This run uses the IHP SG13G2 PDK with a modified .lib file. The gates' delay, capacitance and power values were changed, so the results differ from those of the original IHP SG13G2. The other PDK files (.lef, .gds, wire RC) are unchanged.

<file path="config.mk">
export PLATFORM = ihp-sg13g2
export DESIGN_NAME = key_remap_ctrl_flat
export DESIGN_NICKNAME = d
export VERILOG_FILES = /design/src/rtl/key_remap_ctrl_if.sv /design/src/rtl/key_remap_ctrl.sv /design/src/flat_wrapper.sv
export SDC_FILE = /design/constraint.sdc
export NUM_CORES = 1
export LEC_CHECK = 0
export ABC_AREA = 1
export BUFFER_PORTS_ARGS = -buffer_cell sg13g2_buf_2
export CORE_MARGIN = 24
export CORE_UTILIZATION = 40
export DETAILED_ROUTE_END_ITERATION = 6
export GPL_TIMING_DRIVEN = 0
export LIB_FILES = /design/modified/sg13g2_stdcell_typ_1p20V_25C.lib
export SETUP_SLACK_MARGIN = 0.2
export SLEW_MARGIN = 10
export SYNTH_ARGS = -nofsm -noshare
export SYNTH_HDL_FRONTEND = slang
export SYNTH_SLANG_ARGS = --single-unit
</file>
<file path="constraint.sdc">
create_clock -name clk -period 1.5 [get_ports clk]
set_clock_uncertainty 0.2 [all_clocks]
set_input_delay 0.15 -clock clk [delete_from_list [all_inputs] [get_ports clk]]
set_output_delay 0.15 -clock clk [all_outputs]
set_load 0.01 [all_outputs]
</file>
<file path="src/rtl/key_remap_ctrl_if.sv">
// Key-remap front-end bundle: key/mode inputs toward the controller,
// RAM address/data/strobe and status back out.
interface key_remap_ctrl_if #(
  parameter int KEY_BITS = 7
);
  logic [KEY_BITS-1:0] key_in;
  logic                learn_en;
  logic [KEY_BITS-1:0] ram_addr;
  logic [KEY_BITS-1:0] ram_in;
  logic                ram_rw;
  logic [1:0]          learn_state;
  logic                done;
  logic                err;

  modport master (
    input  key_in,
    input  learn_en,
    output ram_addr,
    output ram_in,
    output ram_rw,
    output learn_state,
    output done,
    output err
  );

  modport slave (
    output key_in,
    output learn_en,
    input  ram_addr,
    input  ram_in,
    input  ram_rw,
    input  learn_state,
    input  done,
    input  err
  );
endinterface

</file>
<file path="src/rtl/key_remap_ctrl.sv">
// Key-remap RAM front end: forwards one-hot keys in play mode and
// captures a source->target pair in learn mode, then pulses one write.
module key_remap_ctrl #(
  parameter int KEY_BITS       = 7,
  parameter int TIMEOUT_CYCLES = 500_000_000
) (
  input logic              clk,
  input logic              rst_n,
  key_remap_ctrl_if.master bus
);
  localparam int TW = $clog2(TIMEOUT_CYCLES);
  localparam logic [TW-1:0] TLAST = TW'(TIMEOUT_CYCLES - 1);

  typedef logic [KEY_BITS-1:0] key_t;

  typedef enum logic [1:0] {
    PLAY = 2'd0,
    SRC  = 2'd1,
    DST  = 2'd2,
    WR   = 2'd3
  } state_t;

  state_t        state;
  key_t          s1;
  key_t          s2;
  key_t          prev;
  key_t          src_q;
  key_t          dst_q;
  key_t          addr_q;
  logic [TW-1:0] timer;
  logic          rw_q;
  logic          done_q;
  logic          err_q;

  logic onehot;
  logic press;
  logic hit_to;

  assign onehot = (s2 != '0)
               && ((s2 & (s2 - key_t'(1))) == '0);
  assign press  = (prev == '0) && (s2 != '0);
  assign hit_to = (timer == TLAST);

  always_ff @(posedge clk or negedge rst_n) begin
    if (!rst_n) begin
      s1   <= '0;
      s2   <= '0;
      prev <= '0;
    end else begin
      s1   <= bus.key_in;
      s2   <= s1;
      prev <= s2;
    end
  end

  always_ff @(posedge clk or negedge rst_n) begin
    if (!rst_n) begin
      state  <= PLAY;
      src_q  <= '0;
      dst_q  <= '0;
      addr_q <= '0;
      timer  <= '0;
      rw_q   <= 1'b0;
      done_q <= 1'b0;
      err_q  <= 1'b0;
    end else begin
      rw_q   <= 1'b0;
      done_q <= 1'b0;
      err_q  <= 1'b0;
      addr_q <= '0;
      dst_q  <= '0;
      unique case (state)
        PLAY: begin
          timer <= '0;
          if (bus.learn_en)
            state <= SRC;
          else if (onehot)
            addr_q <= s2;
        end
        SRC, DST: begin
          // abort beats timeout, timeout beats a press
          if (!bus.learn_en) begin
            state <= PLAY;
            timer <= '0;
          end else if (hit_to) begin
            state <= PLAY;
            err_q <= 1'b1;
            timer <= '0;
          end else if (press) begin
            timer <= '0;
            if (!onehot) begin
              err_q <= 1'b1;
            end else if (state == SRC) begin
              src_q <= s2;
              state <= DST;
            end else begin
              state  <= WR;
              dst_q  <= s2;
              addr_q <= src_q;
              rw_q   <= 1'b1;
              done_q <= 1'b1;
            end
          end else begin
            timer <= timer + TW'(1);
          end
        end
        WR: begin
          timer <= '0;
          state <= bus.learn_en ? SRC : PLAY;
        end
        default: state <= PLAY;
      endcase
    end
  end

  assign bus.ram_addr    = addr_q;
  assign bus.ram_in      = dst_q;
  assign bus.ram_rw      = rw_q;
  assign bus.done        = done_q;
  assign bus.err         = err_q;
  assign bus.learn_state = state;
endmodule

</file>
<file path="src/flat_wrapper.sv">
// flat-port wrapper written by rule: the top's interface ports become plain ports
module key_remap_ctrl_flat 
#(
  parameter int KEY_BITS       = 7,
  parameter int TIMEOUT_CYCLES = 500_000_000
)
  (clk, rst_n, bus_key_in, bus_learn_en, bus_ram_addr, bus_ram_in, bus_ram_rw, bus_learn_state, bus_done, bus_err);
  key_remap_ctrl_if #(.KEY_BITS(KEY_BITS)) bus_i ();
  input logic clk;
  input logic rst_n;
  input wire logic [$bits(bus_i.key_in)-1:0] bus_key_in;
  input wire logic [$bits(bus_i.learn_en)-1:0] bus_learn_en;
  output wire logic [$bits(bus_i.ram_addr)-1:0] bus_ram_addr;
  output wire logic [$bits(bus_i.ram_in)-1:0] bus_ram_in;
  output wire logic [$bits(bus_i.ram_rw)-1:0] bus_ram_rw;
  output wire logic [$bits(bus_i.learn_state)-1:0] bus_learn_state;
  output wire logic [$bits(bus_i.done)-1:0] bus_done;
  output wire logic [$bits(bus_i.err)-1:0] bus_err;
  assign bus_i.key_in = bus_key_in;
  assign bus_i.learn_en = bus_learn_en;
  assign bus_ram_addr = bus_i.ram_addr;
  assign bus_ram_in = bus_i.ram_in;
  assign bus_ram_rw = bus_i.ram_rw;
  assign bus_learn_state = bus_i.learn_state;
  assign bus_done = bus_i.done;
  assign bus_err = bus_i.err;
  key_remap_ctrl #(.KEY_BITS(KEY_BITS), .TIMEOUT_CYCLES(TIMEOUT_CYCLES)) u_core (.clk(clk), .rst_n(rst_n), .bus(bus_i));
endmodule
</file>
<file path="ihp-sg13g2_excerpts/config.mk">
# Excerpt of ihp-sg13g2/config.mk
# The design's config.mk overrides what is set with ?=.
export DONT_USE_CELLS += \
sg13g2_lgcp_1 \
sg13g2_sighold \
sg13g2_slgcp_1 \
sg13g2_dfrbp_2
export MIN_ROUTING_LAYER    ?= Metal2
export MAX_ROUTING_LAYER    ?= Metal5
</file>
<file path="ihp-sg13g2_excerpts/tech.lef">
# Excerpt of ihp-sg13g2/lef/sg13g2_tech.lef
LAYER Metal1
  TYPE ROUTING ;
  DIRECTION HORIZONTAL ;
  PITCH 0.42 ;
  WIDTH 0.16 ;
END Metal1
LAYER Metal2
  TYPE ROUTING ;
  DIRECTION VERTICAL ;
  PITCH 0.48 ;
  WIDTH 0.20 ;
END Metal2
LAYER Metal3
  TYPE ROUTING ;
  DIRECTION HORIZONTAL ;
  PITCH 0.42 ;
  WIDTH 0.20 ;
END Metal3
LAYER Metal4
  TYPE ROUTING ;
  DIRECTION VERTICAL ;
  PITCH 0.48 ;
  WIDTH 0.20 ;
END Metal4
LAYER Metal5
  TYPE ROUTING ;
  DIRECTION HORIZONTAL ;
  PITCH 0.42 ;
  WIDTH 0.20 ;
END Metal5
# Excerpt of ihp-sg13g2/lef/sg13g2_stdcell.lef
SITE CoreSite
  CLASS CORE ;
  SIZE 0.48 BY 3.78 ;
END CoreSite
</file>
<file path="ihp-sg13g2_excerpts/setRC.tcl">
# Excerpt of ihp-sg13g2/setRC.tcl
# Resistance in kohm and capacitance in pF, per um of wire. Final timing uses extracted values instead.
set_layer_rc -layer Metal2 -resistance 2.53519E-03 -capacitance 1.69121E-04
set_layer_rc -layer Metal3 -resistance 1.54329E-03 -capacitance 1.82832E-04
set_layer_rc -layer Metal4 -resistance 6.31424E-04 -capacitance 1.66454E-04
set_layer_rc -layer Metal5 -resistance 6.84051E-04 -capacitance 8.57431E-05
set_wire_rc -signal -resistance 2.07259E-03 -capacitance 1.73072E-04
set_wire_rc -clock -resistance 2.48603E-03 -capacitance 1.44812E-04
</file>
<file path="ihp-sg13g2_excerpts/modified/cells.lib">
/* modified .lib: these are not the original PDK's values */
/* An excerpt, not the whole library; the values are the modified ones that the flow read. Cells:
   for some kinds of gate, the type with the most instances after synthesis of run 1. It also covers
   part of the worst setup path after synthesis of run 1. Delay tables are given for some arcs of
   that path, cut to the rows and columns near its slews and loads. Further tables are examples,
   with their first few index points only. Everything else is left out. */
/* /design/modified/sg13g2_stdcell_typ_1p20V_25C.lib (modified) */
library (sg13g2_stdcell_typ_1p20V_25C) {
  delay_model : table_lookup;
  capacitive_load_unit (1,pf);
  leakage_power_unit : "1pW";
  time_unit : "1ns";
  voltage_unit : "1V";
  nom_voltage : 1.2;
  power_lut_template (POWER_7x7ds1) {
    variable_1 : input_transition_time;
    variable_2 : total_output_net_capacitance;
  }
  lu_table_template (TIMING_DELAY_7x7ds1) {
    variable_1 : input_net_transition;
    variable_2 : total_output_net_capacitance;
  }
  power_lut_template (passive_POWER_7x1ds1) {
    variable_1 : input_transition_time;
  }
  cell (sg13g2_a21oi_1) {
    area : 9.072;
    cell_leakage_power : 224.375;
    pin (Y) {
      direction : "output";
      function : "!((A1*A2)+B1)";
      timing () {
        related_pin : "A1";
        timing_sense : negative_unate;
        timing_type : combinational;
        cell_rise (TIMING_DELAY_7x7ds1) {
          index_1 ("0.0186, 0.0966, 0.174");
          index_2 ("0.001, 0.0234, 0.039");
          values ( \
            "0.0576995, 0.219805, 0.330545", \
            "0.0893568, 0.259729, 0.370991", \
            "0.106686, 0.293296, 0.405974" \
          );
        }
      }
    }
    pin (A1) {
      direction : "input";
      capacitance : 0.00403865;
      rise_capacitance : 0.00400113;
      fall_capacitance : 0.00407617;
    }
    pin (A2) {
      direction : "input";
      capacitance : 0.00408632;
      rise_capacitance : 0.0041484;
      fall_capacitance : 0.00402423;
    }
    pin (B1) {
      direction : "input";
      capacitance : 0.00385691;
      rise_capacitance : 0.00395139;
      fall_capacitance : 0.00376244;
    }
  }
  cell (sg13g2_and2_1) {
    area : 9.072;
    cell_leakage_power : 178.893;
    pin (X) {
      direction : "output";
      function : "(A*B)";
      timing () {
        related_pin : "A";
        timing_sense : positive_unate;
        timing_type : combinational;
        cell_rise (TIMING_DELAY_7x7ds1) {
          index_1 ("0.0186, 0.0966, 0.174");
          index_2 ("0.001, 0.0234");
          values ( \
            "0.0729272, 0.14859", \
            "0.108336, 0.18507", \
            "0.131572, 0.209215" \
          );
        }
      }
    }
    pin (A) {
      direction : "input";
      capacitance : 0.00231373;
      rise_capacitance : 0.00231538;
      fall_capacitance : 0.00231207;
    }
    pin (B) {
      direction : "input";
      capacitance : 0.00230787;
      rise_capacitance : 0.00235644;
      fall_capacitance : 0.00225929;
    }
  }
  cell (sg13g2_buf_1) {
    area : 7.2576;
    cell_leakage_power : 159.96;
    pin (X) {
      direction : "output";
      function : "A";
      timing () {
        related_pin : "A";
        timing_sense : positive_unate;
        timing_type : combinational;
        cell_rise (TIMING_DELAY_7x7ds1) {
          index_1 ("0.0186, 0.0966");
          index_2 ("0.001, 0.0234");
          values ( \
            "0.056659, 0.131459", \
            "0.0945907, 0.17012" \
          );
        }
      }
    }
    pin (A) {
      direction : "input";
      capacitance : 0.00282924;
      rise_capacitance : 0.00286591;
      fall_capacitance : 0.00279256;
    }
  }
  cell (sg13g2_dfrbpq_1) {
    area : 48.9888;
    cell_leakage_power : 1327.34;
    pin (Q) {
      direction : "output";
      function : "IQ";
      timing () {
        related_pin : "CLK";
        timing_sense : non_unate;
        timing_type : rising_edge;
        cell_rise (TIMING_DELAY_7x7ds1) {
          index_1 ("0.0186, 0.0966");
          index_2 ("0.001, 0.0234, 0.039");
          values ( \
            "0.140681, 0.1994, 0.238385", \
            "0.174495, 0.233732, 0.272821" \
          );
        }
      }
    }
    pin (CLK) {
      direction : "input";
      capacitance : 0.00296356;
      rise_capacitance : 0.0031772;
      fall_capacitance : 0.0027143;
      internal_power () {
        rise_power (passive_POWER_7x1ds1) {
          index_1 ("0.0186, 0.0966");
          values ( \
            "0.015576, 0.0150313" \
          );
        }
      }
    }
    pin (D) {
      direction : "input";
      capacitance : 0.00151899;
      rise_capacitance : 0.0015082;
      fall_capacitance : 0.0015298;
    }
    pin (RESET_B) {
      direction : "input";
      capacitance : 0.00544273;
      rise_capacitance : 0.00545335;
      fall_capacitance : 0.00543387;
    }
    ff (IQ,IQN) {
      clear : "RESET_B'";
      clocked_on : "CLK";
      next_state : "D";
    }
  }
  cell (sg13g2_inv_1) {
    area : 5.4432;
    cell_leakage_power : 174.519;
    pin (Y) {
      direction : "output";
      function : "!(A)";
      timing () {
        related_pin : "A";
        timing_sense : negative_unate;
        timing_type : combinational;
        cell_rise (TIMING_DELAY_7x7ds1) {
          index_1 ("0.0966, 0.174");
          index_2 ("0.001, 0.0234");
          values ( \
            "0.0306717, 0.0980818", \
            "0.0380837, 0.123993" \
          );
        }
      }
      internal_power () {
        related_pin : "A";
        rise_power (POWER_7x7ds1) {
          index_1 ("0.0186, 0.0966");
          index_2 ("0.001, 0.0234, 0.039");
          values ( \
            "0.00297601, 0.00382696, 0.00381526", \
            "0.00297512, 0.00335327, 0.00350352" \
          );
        }
      }
    }
    pin (A) {
      direction : "input";
      capacitance : 0.00266673;
      rise_capacitance : 0.00271486;
      fall_capacitance : 0.00261861;
    }
  }
  cell (sg13g2_nand2_1) {
    area : 7.2576;
    cell_leakage_power : 109.682;
    pin (Y) {
      direction : "output";
      function : "!(A*B)";
    }
    pin (A) {
      direction : "input";
      capacitance : 0.00349198;
      rise_capacitance : 0.00354244;
      fall_capacitance : 0.00344151;
    }
    pin (B) {
      direction : "input";
      capacitance : 0.00360353;
      rise_capacitance : 0.0037462;
      fall_capacitance : 0.00346084;
    }
  }
  cell (sg13g2_nand2_2) {
    area : 10.8864;
    pin (Y) {
      direction : "output";
      function : "!(A*B)";
      timing () {
        related_pin : "A";
        timing_sense : negative_unate;
        timing_type : combinational;
        cell_fall (TIMING_DELAY_7x7ds1) {
          index_1 ("0.0966, 0.174");
          index_2 ("0.001, 0.0468");
          values ( \
            "0.046231, 0.161391", \
            "0.0574364, 0.195551" \
          );
        }
      }
      timing () {
        related_pin : "B";
        timing_sense : negative_unate;
        timing_type : combinational;
        cell_fall (TIMING_DELAY_7x7ds1) {
          index_1 ("0.0186, 0.0966, 0.174");
          index_2 ("0.001, 0.0468");
          values ( \
            "0.0318628, 0.126526", \
            "0.0544877, 0.161645", \
            "0.06719, 0.191618" \
          );
        }
      }
    }
    pin (A) {
      direction : "input";
      capacitance : 0.00676586;
      rise_capacitance : 0.00687791;
      fall_capacitance : 0.00665383;
    }
    pin (B) {
      direction : "input";
      capacitance : 0.00691289;
      rise_capacitance : 0.0072023;
      fall_capacitance : 0.00662348;
    }
  }
  cell (sg13g2_nand3_1) {
    area : 9.072;
    pin (Y) {
      direction : "output";
      function : "!(A*B*C)";
      timing () {
        related_pin : "A";
        timing_sense : negative_unate;
        timing_type : combinational;
        cell_fall (TIMING_DELAY_7x7ds1) {
          index_1 ("0.0186, 0.0966, 0.174");
          index_2 ("0.001, 0.0234");
          values ( \
            "0.0417331, 0.171231", \
            "0.0659496, 0.206227", \
            "0.0813515, 0.239713" \
          );
        }
      }
    }
    pin (A) {
      direction : "input";
      capacitance : 0.00348452;
      rise_capacitance : 0.00352805;
      fall_capacitance : 0.003441;
    }
    pin (B) {
      direction : "input";
      capacitance : 0.00364148;
      rise_capacitance : 0.00376904;
      fall_capacitance : 0.00351392;
    }
    pin (C) {
      direction : "input";
      capacitance : 0.0036048;
      rise_capacitance : 0.0037513;
      fall_capacitance : 0.00345829;
    }
  }
  cell (sg13g2_nor2_1) {
    area : 7.2576;
    cell_leakage_power : 160.042;
    pin (Y) {
      direction : "output";
      function : "!(A+B)";
      timing () {
        related_pin : "B";
        timing_sense : negative_unate;
        timing_type : combinational;
        cell_fall (TIMING_DELAY_7x7ds1) {
          index_1 ("0.0186, 0.0966");
          index_2 ("0.001, 0.0234");
          values ( \
            "0.0173316, 0.0582551", \
            "0.0341252, 0.094627" \
          );
        }
      }
      internal_power () {
        related_pin : "B";
        rise_power (POWER_7x7ds1) {
          index_1 ("0.0186, 0.0966");
          index_2 ("0.001, 0.0234, 0.039");
          values ( \
            "0.00251203, 0.00298187, 0.00298469", \
            "0.00241821, 0.00269703, 0.00273697" \
          );
        }
      }
    }
    pin (A) {
      direction : "input";
      capacitance : 0.00319271;
      rise_capacitance : 0.00316279;
      fall_capacitance : 0.00322264;
    }
    pin (B) {
      direction : "input";
      capacitance : 0.00306501;
      rise_capacitance : 0.00314241;
      fall_capacitance : 0.00298761;
    }
  }
  cell (sg13g2_nor3_2) {
    area : 16.3296;
    pin (Y) {
      direction : "output";
      function : "!(A+B+C)";
      timing () {
        related_pin : "C";
        timing_sense : negative_unate;
        timing_type : combinational;
        cell_rise (TIMING_DELAY_7x7ds1) {
          index_1 ("0.0186, 0.0966, 0.174");
          index_2 ("0.001, 0.0468");
          values ( \
            "0.0365753, 0.200286", \
            "0.0549266, 0.223443", \
            "0.066195, 0.247624" \
          );
        }
      }
    }
    pin (A) {
      direction : "input";
      capacitance : 0.00604767;
      rise_capacitance : 0.00597861;
      fall_capacitance : 0.00611674;
    }
    pin (B) {
      direction : "input";
      capacitance : 0.00603939;
      rise_capacitance : 0.00603766;
      fall_capacitance : 0.00604111;
    }
    pin (C) {
      direction : "input";
      capacitance : 0.00585044;
      rise_capacitance : 0.00603031;
      fall_capacitance : 0.00567057;
    }
  }
  cell (sg13g2_o21ai_1) {
    area : 9.072;
    cell_leakage_power : 238.083;
    pin (Y) {
      direction : "output";
      function : "!((A1+A2)*B1)";
      timing () {
        related_pin : "A1";
        timing_sense : negative_unate;
        timing_type : combinational;
        cell_rise (TIMING_DELAY_7x7ds1) {
          index_1 ("0.0186, 0.0966");
          index_2 ("0.001, 0.0234");
          values ( \
            "0.0521364, 0.174429", \
            "0.0743717, 0.199705" \
          );
        }
      }
    }
    pin (A1) {
      direction : "input";
      capacitance : 0.00445045;
      rise_capacitance : 0.00457272;
      fall_capacitance : 0.00432817;
    }
    pin (A2) {
      direction : "input";
      capacitance : 0.00440959;
      rise_capacitance : 0.00465635;
      fall_capacitance : 0.00416283;
    }
    pin (B1) {
      direction : "input";
      capacitance : 0.00423671;
      rise_capacitance : 0.0043555;
      fall_capacitance : 0.00411792;
    }
  }
  cell (sg13g2_or2_1) {
    area : 9.072;
    cell_leakage_power : 275.748;
    pin (X) {
      direction : "output";
      function : "(A+B)";
      timing () {
        related_pin : "A";
        timing_sense : positive_unate;
        timing_type : combinational;
        cell_rise (TIMING_DELAY_7x7ds1) {
          index_1 ("0.0186, 0.0966");
          index_2 ("0.001, 0.0234");
          values ( \
            "0.0603124, 0.130905", \
            "0.100078, 0.17123" \
          );
        }
      }
    }
    pin (A) {
      direction : "input";
      capacitance : 0.00333281;
      rise_capacitance : 0.00332006;
      fall_capacitance : 0.00334556;
    }
    pin (B) {
      direction : "input";
      capacitance : 0.00310111;
      rise_capacitance : 0.0031711;
      fall_capacitance : 0.00303111;
    }
  }
}
</file>
Results with the modified .lib:
# Yosys cells after proc, flatten, opt, wreduce, memory -nomap -nowiden

Cells that the tools add are included.

Word-level logic and storage cells: 68
Flip-flop bits (word level): 75
Input bits: 10
Output and inout port bits: 19

Add/subtract/negate cells: 2
Bitwise logic cells: 2
Reduce and logical (&&, ||, !) cells: 10
Muxes and demuxes: 37
Equality and inequality tests: 7

Operators with widths:

| operator              | count |
|---|---|
| $mux 7                | 13 |
| $mux 29               | 3 |
| $pmux 29 s2           | 1 |
| $add 29x1->29 const B | 1 |
| $eq 29x29->1 const B  | 1 |
| $logic_not 7->1       | 2 |
| $pmux 7 s2            | 1 |
| $mux 1                | 13 |
| $mux 2                | 5 |
| $ne 4x2->1 const B    | 2 |
| $and 7x7->7           | 1 |
| $reduce_bool 7->1     | 1 |
| $sub 7x1->7 const B   | 1 |
| $pmux 2 s3            | 1 |
| $reduce_and 6->1      | 1 |
| $eq 2x2->1 const B    | 2 |
| $reduce_or 2->1       | 2 |
| $reduce_and 3->1      | 1 |
| $eq 2x1->1 const B    | 1 |
| $logic_and 1x1->1     | 2 |
| $logic_not 2->1       | 1 |
| $ne 2x2->1 const B    | 1 |
| $not 1->1             | 1 |

# Logic depth before layout (Yosys ltp)

Gate-level depths: netlist of run 1.

Depth in word-level cells: 9
Gate-level depth with buffers: 15
Mapped depth without buffers: 15

# Worst setup path before layout of run 1

OpenSTA, ideal clock, no wires.

Path kind: reg2reg
Start: reg u_core.timer[0]
End: reg u_core.timer[26]
Cell stages (with the launch flop): 15
Period minus slack after synthesis: 1.626 ns
Arrival time: 1.315 ns
Buffers on the path: 0
Library setup time: 0.111 ns
Path slack: -0.126 ns
Data required time: 1.189 ns
Cell sequence: dfrbpq_1 nand2_2 nor4_2 nand3_1 nor3_2 nand3_1 nor3_2 inv_2 nor3_2 nand2_2 nor3_2 nand3_1 inv_1 nor2_1 nor3_2

Longest elaborated chain between the ends: 5
Elaborated cells on any way between the ends: 6
Classes of those cells: add/sub: 1; eq/ne: 1; mux: 4

RTL lines:

| what                     | line                  | RTL |
|---|---|---|
| start: declaration       | key_remap_ctrl.sv:30  | `logic [TW-1:0] timer;` |
| start signal: assignment | key_remap_ctrl.sv:104 | `timer <= timer + TW'(1);` |
| $add 29x1->29            | key_remap_ctrl.sv:104 |  |
| $mux 29                  | key_remap_ctrl.sv:89  | `end else if (press) begin` |
| $mux 29 (*)              | key_remap_ctrl.sv:85  | `end else if (hit_to) begin` |
| $mux 29 (*)              | key_remap_ctrl.sv:82  | `if (!bus.learn_en) begin` |
| $pmux 29 s2 (*)          | key_remap_ctrl.sv:72  | `unique case (state)` |

Every way passes the cells marked *; elsewhere a longest branch is shown, timed or not.
A chain may end at the register's enable or synchronous reset.

# Worst setup path after layout of run 1

Start: reg u_core.timer[0]
End: reg u_core.timer[6]

Same word-level chain as after synthesis.

# Cells and area after synthesis of run 1, for the excerpt's cell types

Instances and area:

| cell                         | count | total area (um2) |
|---|---|---|
| dfrbpq_1                     | 75    | 3674.2 |
| nor2_1                       | 65    | 471.7 |
| inv_1                        | 52    | 283.0 |
| nand2_1                      | 15    | 108.9 |
| a21oi_1                      | 14    | 127.0 |
| nor3_2                       | 6     | 98.0 |
| nand3_1                      | 6     | 54.4 |
| o21ai_1                      | 4     | 36.3 |
| nand2_2                      | 3     | 32.7 |
| buf_1                        | 3     | 21.8 |
| and2_1                       | 2     | 18.1 |
| or2_1                        | 1     | 9.1 |
| types not in the excerpt (9) | 63    | 611.2 |
| all cells                    | 309   | 5546.3 |

# Slew, load and delay along the worst setup path after synthesis of run 1

OpenSTA, ideal clock, no wires.

Path kind: reg2reg
Clock arrival at the launching flip-flop: 0.0000 ns

Arc by arc:

| cell     | pins   | transitions | input slew (ns) | load capacitance (pF) | cell delay (ns) |
|---|---|---|---|---|---|
| dfrbpq_1 | CLK->Q | rise->rise  | 0.0000          | 0.0135                | 0.1653 |
| nand2_2  | B->Y   | rise->fall  | 0.0586          | 0.0142                | 0.0726 |
| nor4_2   | D->Y   | fall->rise  | 0.0552          | 0.0133                | 0.1174 |
| nand3_1  | A->Y   | rise->fall  | 0.1375          | 0.0083                | 0.1228 |
| nor3_2   | C->Y   | fall->rise  | 0.1034          | 0.0121                | 0.0971 |
| nand3_1  | A->Y   | rise->fall  | 0.0963          | 0.0083                | 0.1115 |
| nor3_2   | C->Y   | fall->rise  | 0.0970          | 0.0152                | 0.1073 |
| inv_2    | A->Y   | rise->fall  | 0.1098          | 0.0116                | 0.0431 |
| nor3_2   | C->Y   | fall->rise  | 0.0302          | 0.0132                | 0.0830 |
| nand2_2  | A->Y   | rise->fall  | 0.0973          | 0.0113                | 0.0722 |
| nor3_2   | C->Y   | fall->rise  | 0.0556          | 0.0135                | 0.0907 |
| nand3_1  | A->Y   | rise->fall  | 0.0980          | 0.0086                | 0.1138 |
| inv_1    | A->Y   | fall->rise  | 0.0992          | 0.0063                | 0.0469 |
| nor2_1   | B->Y   | rise->fall  | 0.0376          | 0.0057                | 0.0310 |
| nor3_2   | C->Y   | fall->rise  | 0.0280          | 0.0015                | 0.0406 |

Arrival time: 1.3152 ns
Data required time: 1.1893 ns
Path slack: -0.1259 ns

Results with the modified .lib:
==> results of run 1 <==
[layer usage]
metal | global-route usage, % | vias to the layer above | part of all wire (%)
Metal3 | 7.71 | 88 | 40
Metal2 | 14.0 | 1182 | 55
Metal1 | - | 1376 | -
Metal5 | 0 | - | 0.028
Metal4 | 0.271 | 2 | 4.5
[final cells by class]
class	count	area share [%]
flip-flops and latches	75	46.6
multi-input cells	177	23.9
repair buffers	136	17.9
clock buffers	22	5.52
inverters	53	4.26
plain buffers	4	1.26
clock inverters	8	0.550
[critical path, stage by stage (launching register included)]
cell and delay (ns):
dfrbpq_2 0.18, nand2_2 0.06, nor4_2 0.13, buf_1 0.11, buf_1 0.07, buf_1 0.09
buf_1 0.09, buf_1 0.08, buf_1 0.08, buf_1 0.07, buf_1 0.07, buf_1 0.07
buf_1 0.07, buf_1 0.08, buf_1 0.08, buf_2 0.10, nand2_2 0.05, inv_2 0.03
nor2_2 0.02, nor3_2 0.06
[cell usage after synthesis]
cell type / instances / share of area (%)
dfrbpq_1: 75 / 66
nor2_1: 65 / 8.5
inv_1: 52 / 5.1
nor3_1: 38 / 6.2
nand2_1: 15 / 2.0
a21oi_1: 14 / 2.3
a22oi_1: 8 / 1.6
nor2b_1: 7 / 1.1
nand3_1: 6 / 0.98
nor3_2: 6 / 1.8
nand4_1: 4 / 0.79
o21ai_1: 4 / 0.65
buf_1: 3 / 0.39
nand2_2: 3 / 0.59
and2_1: 2 / 0.33
nor4_1: 2 / 0.39
and3_1: 1 / 0.23
buf_2: 1 / 0.16
inv_2: 1 / 0.13
nor4_2: 1 / 0.39
or2_1: 1 / 0.16
[stage by stage]
step                area, um^2  setup WS [ns]  setup TNS [ns]
global placement          5940         -0.353          -14.04
floorplan                 5690         -0.121          -0.630
CTS                       7690         -0.330           -5.04
finish                    7920         -0.402           -8.20
global route              7920         -0.546          -13.22
detailed placement        6070         -0.451          -10.54
[cells by family (layout without fill, tap and decap cells)]
logic type | Yosys count | after routing | share of synthesized area (%)
flops | 75 | 75 | 66.2
simple gates | 151 | 151 | 23.5
compound gates | 26 | 26 | 4.51
buf+inv | 57 | 223 | 5.79
[worst min path at each step]
stage / start / endpoint / depth (start not counted) / slack [ns]
floorplan: u_core.s1[0]$_DFF_PN0_ / u_core.s2[0]$_DFF_PN0_ / 0 / -0.03
global placement: u_core.s1[2]$_DFF_PN0_ / u_core.s2[2]$_DFF_PN0_ / 0 / -0.03
detailed placement: u_core.s1[1]$_DFF_PN0_ / u_core.s2[1]$_DFF_PN0_ / 0 / -0.03
CTS: u_core.s2[3]$_DFF_PN0_ / u_core.prev[3]$_DFF_PN0_ / 0 / 0.02
global route: bus_key_in[1] / u_core.s1[1]$_DFF_PN0_ / 2 / 0.006
finish: u_core.s2[3]$_DFF_PN0_ / u_core.prev[3]$_DFF_PN0_ / 0 / 0.02
[state kept, by name, summed over array words and instances (netlist names)]
name and flops:
u_core.s1 7, u_core.prev 7, u_core.bus.learn_state 2, u_core.src_q 7, u_core.bus.ram_in 7, u_core.bus.done 1
u_core.bus.ram_addr 7, u_core.timer 29, u_core.s2 7, u_core.bus.err 1
[cell usage in the layout (no fill, tap or decap), drive strengths merged]
master       instances
nor2b                7
a22oi                8
dlygate4sd3         15
nor2                65
nor3                44
and2                 2
nand2               18
dfrbpq              75
and3                 1
inv                 61
nand3                6
or2                  1
buf                147
a21oi               14
nor4                 3
o21ai                4
nand4                4
[repair_timing]
action                     CTS  global route
setup endpoints to repair   54            54
hold buffers                15             0
pin swaps                   33            30
hold endpoints to repair    38             0
resized for setup           72            28
setup buffers               65            11
[power by group through the flow]
stage               logic, uW  registers, uW  clock network [uW]
global route              751           3950                1960
floorplan                 211           3990                   0
global placement          313           3990                   0
finish                    712           3940                1820
CTS                       645           3940                1850
detailed placement        343           3990                   0
==> flow_summary.toml, run 1 <==
[status]
status = "finished with violations"
violations = "max-fanout violations, negative setup slack"

[floorplanning]
start_util_pct = 41.6
std_cell_rows = 30
die_w_um = 166
die_area_um2 = 27500
core_area_um2 = 13300
die_h_um = 166
ios = 29
tapcell.inserted = 0

[worst_setup_path]
start_kind = "flip-flop"
cp.required_ns = 1.61
cp_data_arrival_time_ns = 2.01
reg2reg_depth = 19
cp_max_fo = 3
ff2ff_setup_slack_ns = -0.40
r2r-start = "u_core.timer[0]$_DFF_PN0_"
endpoint = "u_core.timer[6]$_DFF_PN0_"
crit_type = "reg -> reg"
r2r-end = "u_core.timer[6]$_DFF_PN0_"
endpoint_kind = "flip-flop"
startpoint = "u_core.timer[0]$_DFF_PN0_"

[timing]
fmax_mhz = 526
setup_viol_count_final = 43
period_minus_slack_ns = 1.90
final_max_slew_viol_count = 0
finalWorstSetupSlack_ns = -0.402
drv_fanout = 1
tightestPinTransition_ns = 0.294
hold_ws_ns = 0.0189
min_period_over_period_pct = 127
rsz0062_at_grt = "yes"
relSlewSlack_pct = 88.3
hold_viol_final = 0

[routing]
vias = 2648
wire_per_inst_um = 22.2
drc = 0
drt-metal2-wl_mm = 5.81
routed_wirelength_mm = 10.6
initialDrtViolationCount = 205
wl_metal3_mm = 4.27
firstDrtPassIters = 5
vias_per_cell = 5.57
ant_nets = 0
route.metal4.wl_um = 474

[pwr]
p_int_uw = 5570
leakage_uw = 0.874
comb_power_share_pct = 11.0
ir_worst_vdd_mv = 6.94
swShare_pct = 14.0
seqPwrFrac_pct = 60.9
finalPower_uw = 6480
power_density_nw_per_um2 = 819
clock_power_share_pct = 28.1
p_switching_uw = 910

[cells_and_area]
regArea_um2 = 3690
fillerInstances = 654
area_growth_pct = 42.7
antenna_cells = 0
drive_gt1_share_pct = 35.2
fin_cells = 475
post-route-util_pct = 59.4
nets = 474
multi_input_area_um2 = 1890

[synthesis]
ys_warn_count = 1
syn-instance-count = 309
synth_fp_nets = 319
ys_types = 21
synth-seq-cells = 75
syn_area_um2 = 5550
seq_area_frac_synth_pct = 66.2
syn_area_per_cell_um2 = 18.0

[placed_design]
hpwl_mm = 6.42
gp_congestion = 0.470
placed_cells = 354
io_buffer_count = 28

[global_routing]
antenna_found_initial = 0
grt_pass1_wl_mm = 16.9
grt_start_max_net_pins = 17
gr-total-overflow = 0
grt_usage_pct = 5.32
first_global_vias = 2695

[job]
cap_violations = 0

[clock_tree]
cts-buffers-inserted = 17
htreeDepth = 4
tritoncts = "built"
path_clk_slew_ns = 0.04
cts_buffer_depth = 2
worstSkewPairLatency_ns = 0.43
cts.sinks = 75
cts-root-buf = "buf_4"

[worst_hold_path]
hp-class = "reg -> reg"
Power figures use the tool's default switching activity.
==> run 2, diff against run 1 <==
--- a/config.mk
+++ b/config.mk
@@ -11,6 +11,7 @@
 export CORE_UTILIZATION = 40
 export DETAILED_ROUTE_END_ITERATION = 6
 export GPL_TIMING_DRIVEN = 0
+export HOLD_SLACK_MARGIN = 0.02
 export LIB_FILES = /design/modified/sg13g2_stdcell_typ_1p20V_25C.lib
 export SETUP_SLACK_MARGIN = 0.2
 export SLEW_MARGIN = 10
Results with the modified .lib:
==> flow_summary.toml, run 2 (synthesis gave the netlist of run 1 again) <==
[floorplanning]
core_area_um2 = 13300
ios = 29
die_w_um = 166
die_area_um2 = 27500
die_h_um = 166
tapcell.inserted = 0
std_cell_rows = 30
start_util_pct = 41.6

[cells_and_area]
layout_common_cells = "78 x buf_1, 69 x dfrbpq_1, 48 x inv_1, 41 x nor2_1, 40 x buf_2"
top_register = "u_core.timer"
drive_gt1_share_pct = 34.9
regArea_um2 = 3690
fillerInstances = 655
final_common_cell = "buf_1"
nets = 477
antenna_cells = 0
fin_area_um2 = 7970
largest_reg_flops = 29
post-route-util_pct = 59.7
multi_input_area_um2 = 1890
area_growth_pct = 43.6

[global_routing]
grt_usage_pct = 5.32
first_global_vias = 2695
grt_start_max_net_pins = 17
grt_pass1_wl_mm = 16.9
gr-total-overflow = 0
antenna_found_initial = 0

[routing]
wire_per_inst_um = 22.3
routed_wirelength_mm = 10.7
vias = 2647
vias_per_cell = 5.54
route.metal4.wl_um = 465
initialDrtViolationCount = 162
firstDrtPassIters = 5
drt-metal2-wl_mm = 5.93
drc = 0
wl_metal3_mm = 4.26
ant_nets = 0

[timing]
hold_viol_final = 0
setup_viol_count_final = 43
period_minus_slack_ns = 1.90
min_period_over_period_pct = 127
drv_fanout = 1
relSlewSlack_pct = 88.3
setup_tns_ns = -8.21
tightestPinTransition_ns = 0.294
finalWorstSetupSlack_ns = -0.403
fmax_mhz = 525
rsz0062_at_grt = "yes"
final_max_slew_viol_count = 0

[worst_hold_path]
hp-class = "reg -> reg"
hp-start = "u_core.s2[3]$_DFF_PN0_"
min_path_cells = 0

[placed_design]
gp_congestion = 0.470
hpwl_mm = 6.42
io_buffer_count = 28
place_area_um2 = 6070

[clock_tree]
cts-root-buf = "buf_4"
htreeDepth = 4
cts-buffers-inserted = 17
tritoncts = "built"
worstSkewPairLatency_ns = 0.43
cts_buffer_depth = 2
cts.sinks = 75
path_clk_slew_ns = 0.04

[pwr]
ir_worst_vdd_mv = 6.94
leakage_uw = 0.867
finalPower_uw = 6490
power_density_nw_per_um2 = 814

[worst_setup_path]
crit_cells = 16
cpLargestDelayFamily = "simple AND/OR/NAND/NOR gates"
endpoint = "u_core.timer[14]$_DFF_PN0_"
cp.required_ns = 1.61
r2r-start = "u_core.timer[0]$_DFF_PN0_"
path_cells = "nand2_2, nor4_2, nand3_1, nor3_2, nand3_1, nor3_2, inv_2, buf_1, buf_1, buf_1, buf_1, buf_1, buf_1, nor2b_2, nor2_1, nor3_1"
startpoint = "u_core.timer[0]$_DFF_PN0_"
reg2reg_depth = 16
crit_type = "reg -> reg"
r2r-end = "u_core.timer[14]$_DFF_PN0_"
cp_max_fo = 4
slowest_delay_ns = 0.18
critPathSlowestCell = "dfrbpq_2"
cp_data_arrival_time_ns = 2.01
endpoint_kind = "flip-flop"
start_kind = "flip-flop"
path_buf_inv = 7
cpMostUsedCell = "buf_1"
ff2ff_setup_slack_ns = -0.40

[job]
cap_violations = 0

[status]
violations = "max-fanout violations, negative setup slack"
status = "finished with violations"
run 2: changes by cell type in the layout (fill, tap and decap cells not counted):
cell	delta
dlygate4sd3_1	+3
run 2: worst min-delay path by stage:
stage               slack [ns]                       end
global route              0.02    u_core.s1[3]$_DFF_PN0_
CTS                       0.02  u_core.prev[3]$_DFF_PN0_
global placement         -0.03    u_core.s2[2]$_DFF_PN0_
finish                    0.02  u_core.prev[3]$_DFF_PN0_
detailed placement       -0.03    u_core.s2[1]$_DFF_PN0_
floorplan                -0.03    u_core.s2[0]$_DFF_PN0_
run 2: final cells by class:
| cell class | count | area share, % |
|---|---|---|
| timing repair buffer | 139 | 18.5 |
| clock buffer | 22 | 5.49 |
| buffer | 4 | 1.25 |
| clock inverter | 8 | 0.547 |
| inverter | 53 | 4.24 |
| sequential | 75 | 46.3 |
| multi-input combinational | 177 | 23.8 |
run 2: repair_timing:
action                                  in CTS  in global routing
hold buffers                                15                  3
resized for setup                           72                 28
endpoints found under the setup margin      54                 54
setup buffers                               65                 11
pin swaps                                   33                 30
hold endpoints to repair                    44                  3
run 2: where the power goes:
group	switching, uW	internal (uW)
clock network	589	1240
logic	285	434
registers	36.7	3910
run 2: per-stage QoR:
step	setup slack, ns	hold WS (ns)	std cells
after floorplan	-0.121	-0.0349	309
after global placement	-0.353	-0.0344	337
after detailed placement	-0.451	-0.0344	354
after CTS	-0.330	0.0201	464
after global routing	-0.546	0.0194	478
final	-0.403	0.0197	478
run 2: layer usage:
metal	global-route usage (%)	vias to the layer above	part of all wire, %
Metal5	0	-	0
Metal4	0.271	0	4.4
Metal3	7.71	88	40
Metal2	14.0	1177	56
Metal1	-	1382	-
run 2: worst register-to-register path, stage delays in order (launching register included):
cell	delay (ns)
dfrbpq_2	0.18
nand2_2	0.06
nor4_2	0.13
nand3_1	0.16
nor3_2	0.11
nand3_1	0.14
nor3_2	0.13
inv_2	0.06
buf_1	0.08
buf_1	0.08
buf_1	0.08
buf_1	0.08
buf_1	0.08
buf_1	0.08
nor2b_2	0.05
nor2_1	0.03
nor3_1	0.06
==> run 3, diff against run 2 <==
--- a/config.mk
+++ b/config.mk
@@ -6,6 +6,7 @@
 export NUM_CORES = 1
 export LEC_CHECK = 0
 export ABC_AREA = 1
+export ABC_CLOCK_PERIOD_IN_PS = 1500
 export BUFFER_PORTS_ARGS = -buffer_cell sg13g2_buf_2
 export CORE_MARGIN = 24
 export CORE_UTILIZATION = 40
@@ -13,8 +14,8 @@
 export GPL_TIMING_DRIVEN = 0
 export HOLD_SLACK_MARGIN = 0.02
 export LIB_FILES = /design/modified/sg13g2_stdcell_typ_1p20V_25C.lib
-export SETUP_SLACK_MARGIN = 0.2
 export SLEW_MARGIN = 10
 export SYNTH_ARGS = -nofsm -noshare
 export SYNTH_HDL_FRONTEND = slang
 export SYNTH_SLANG_ARGS = --single-unit
+export TNS_END_PERCENT = 1
Results with the modified .lib:
==> flow_summary.toml, run 3 (synthesis gave the netlist of run 1 again) <==
[floorplanning]
start_util_pct = 41.6
ios = 29
core_area_um2 = 13300
die_h_um = 166
die_area_um2 = 27500
std_cell_rows = 30
tapcell.inserted = 0
die_w_um = 166

[pwr]
p_switching_uw = 836
comb_power_share_pct = 6.9
p_int_uw = 5320
swShare_pct = 13.6
leakage_uw = 0.940
clock_power_share_pct = 28.9
seqPwrFrac_pct = 64.1
ir_worst_vdd_mv = 24.0
finalPower_uw = 6150
power_density_nw_per_um2 = 843

[global_routing]
grt_start_max_net_pins = 17
gr-total-overflow = 0
antenna_found_initial = 0
gr-max-usage-layer = "Metal2"
grt_usage_pct = 5.01
use_metal2_pct = 12.8
first_global_vias = 2615
grt_pass1_wl_mm = 15.9
use_metal4_pct = 0
gr-usage-metal3_pct = 7.76

[cells_and_area]
fillerInstances = 704
fin_cells = 435
final_common_cell = "dfrbpq_1"
top_register = "u_core.timer"
fin_area_um2 = 7300
layout_common_cells = "70 x dfrbpq_1, 51 x nor2_1, 46 x inv_1, 44 x buf_2, 42 x buf_1"
area_growth_pct = 31.7
largest_reg_flops = 29
drive_gt1_share_pct = 28.3
antenna_cells = 0
nets = 442

[worst_setup_path]
path_buf_inv = 1
crit_type = "reg -> reg"
endpoint_kind = "flip-flop"
cp_max_fo = 3
start_kind = "flip-flop"
cp_data_arrival_time_ns = 1.94
cp.required_ns = 1.62
cpLargestDelayFamily = "simple AND/OR/NAND/NOR gates"
path_cells = "nand2_2, nor4_2, nand3_1, nor3_2, nand3_1, nor3_2, buf_1, nand3_1, nor3_2, nand3_1, nor3_2, nor2b_1, nor3_1"
critPathSlowestCell = "dfrbpq_2"
slowest_delay_ns = 0.18

[timing]
period_minus_slack_ns = 1.82
relSlewSlack_pct = 88.5
setup_viol_count_final = 39
finalWorstSetupSlack_ns = -0.316
hold_viol_final = 0
rsz0062_at_grt = "yes"
fmax_mhz = 551
drv_fanout = 1
min_period_over_period_pct = 121
tightestPinTransition_ns = 0.289
final_max_slew_viol_count = 0

[routing]
firstDrtPassIters = 4
drt-metal2-wl_mm = 5.55
vias = 2483
vias_per_cell = 5.71
wl_metal3_mm = 4.06
wire_per_inst_um = 22.4
route.metal4.wl_um = 145
ant_nets = 0
drc = 0
routed_wirelength_mm = 9.75
initialDrtViolationCount = 111

[clock_tree]
cts_buffer_depth = 2
path_clk_slew_ns = 0.04
htreeDepth = 4
worstSkewPairLatency_ns = 0.43
tritoncts = "built"
cts-buffers-inserted = 17
cts-root-buf = "buf_4"
cts.sinks = 75

[placed_design]
post-place-ws_ns = -0.466
placed_cells = 353
place_area_um2 = 5920
gp_congestion = 0.473
hpwl_mm = 6.17
io_buffer_count = 28

[job]
cap_violations = 0

[status]
status = "finished with violations"
violations = "max-fanout violations, negative setup slack"

[worst_hold_path]
hp-class = "reg -> reg"
run 3: cell types whose count changed in the layout (fill, tap and decap cells not counted), sizes merged:
cell         before  now
inv              61   53
dlygate4sd3      18   20
buf             147  110
run 3: worst reg2reg max path: stages (launching register included):
cell	delay, ns
dfrbpq_2	0.18
nand2_2	0.07
nor4_2	0.12
nand3_1	0.12
nor3_2	0.09
nand3_1	0.13
nor3_2	0.12
buf_1	0.12
nand3_1	0.13
nor3_2	0.12
nand3_1	0.14
nor3_2	0.08
nor2b_1	0.03
nor3_1	0.07
run 3: routing by layer:
layer | vias up | share of wire (%)
Metal5 | - | 0
Metal4 | 0 | 1.5
Metal3 | 41 | 42
Metal2 | 1139 | 57
Metal1 | 1303 | -
run 3: path summary, 6_finish.rpt:
check,cells after the start,slack (ns),from,to
worst max-delay path,13,-0.32,u_core.timer[0]$_DFF_PN0_,u_core.timer[28]$_DFF_PN0_
worst min-delay path,0,0.01,u_core.s2[3]$_DFF_PN0_,u_core.prev[3]$_DFF_PN0_
worst max register to register,13,-0.32,u_core.timer[0]$_DFF_PN0_,u_core.timer[28]$_DFF_PN0_
worst min register to register,0,0.01,u_core.s2[3]$_DFF_PN0_,u_core.prev[3]$_DFF_PN0_
max in group asynchronous,5,0.10,rst_n,u_core.bus.ram_addr[3]$_DFF_PN0_
min in group asynchronous,3,0.35,rst_n,u_core.s2[2]$_DFF_PN0_
run 3: final cells by class:
| class | instances | area [um^2] | area share [%] |
|---|---|---|---|
| Inverter | 53 | 323 | 4.42 |
| Sequential cell | 75 | 3680 | 50.4 |
| Multi-Input combinational cell | 177 | 1710 | 23.4 |
| Clock buffer | 22 | 437 | 5.99 |
| Buffer | 4 | 63.5 | 0.870 |
| Timing Repair Buffer | 104 | 1090 | 14.9 |
run 3: timing repair:
item                                    CTS  global route
endpoints found under the hold margin    56             2
resized for setup                        45            32
endpoints found under the setup margin   48            51
setup buffers                            47             1
pin swaps                                18            15
hold buffers                             18             2
run 3: metrics by stage:
stage               setup TNS (ns)  hold slack [ns]  utilization (%)
floorplan                   -0.709          -0.0349                -
global placement            -19.15          -0.0344             43.5
detailed placement          -11.94          -0.0344             44.4
CTS                          -6.27           0.0269             53.7
global route                 -9.81           0.0204             54.8
finish                       -5.00           0.0137             54.8
run 3: power groups by stage:
stage               clock network, uW  registers [uW]  logic, uW
detailed placement                  0            3980        283
global route                     1910            3950        463
CTS                              1810            3940        377
finish                           1780            3950        426
global placement                    0            3990        253
floorplan                           0            3980        153
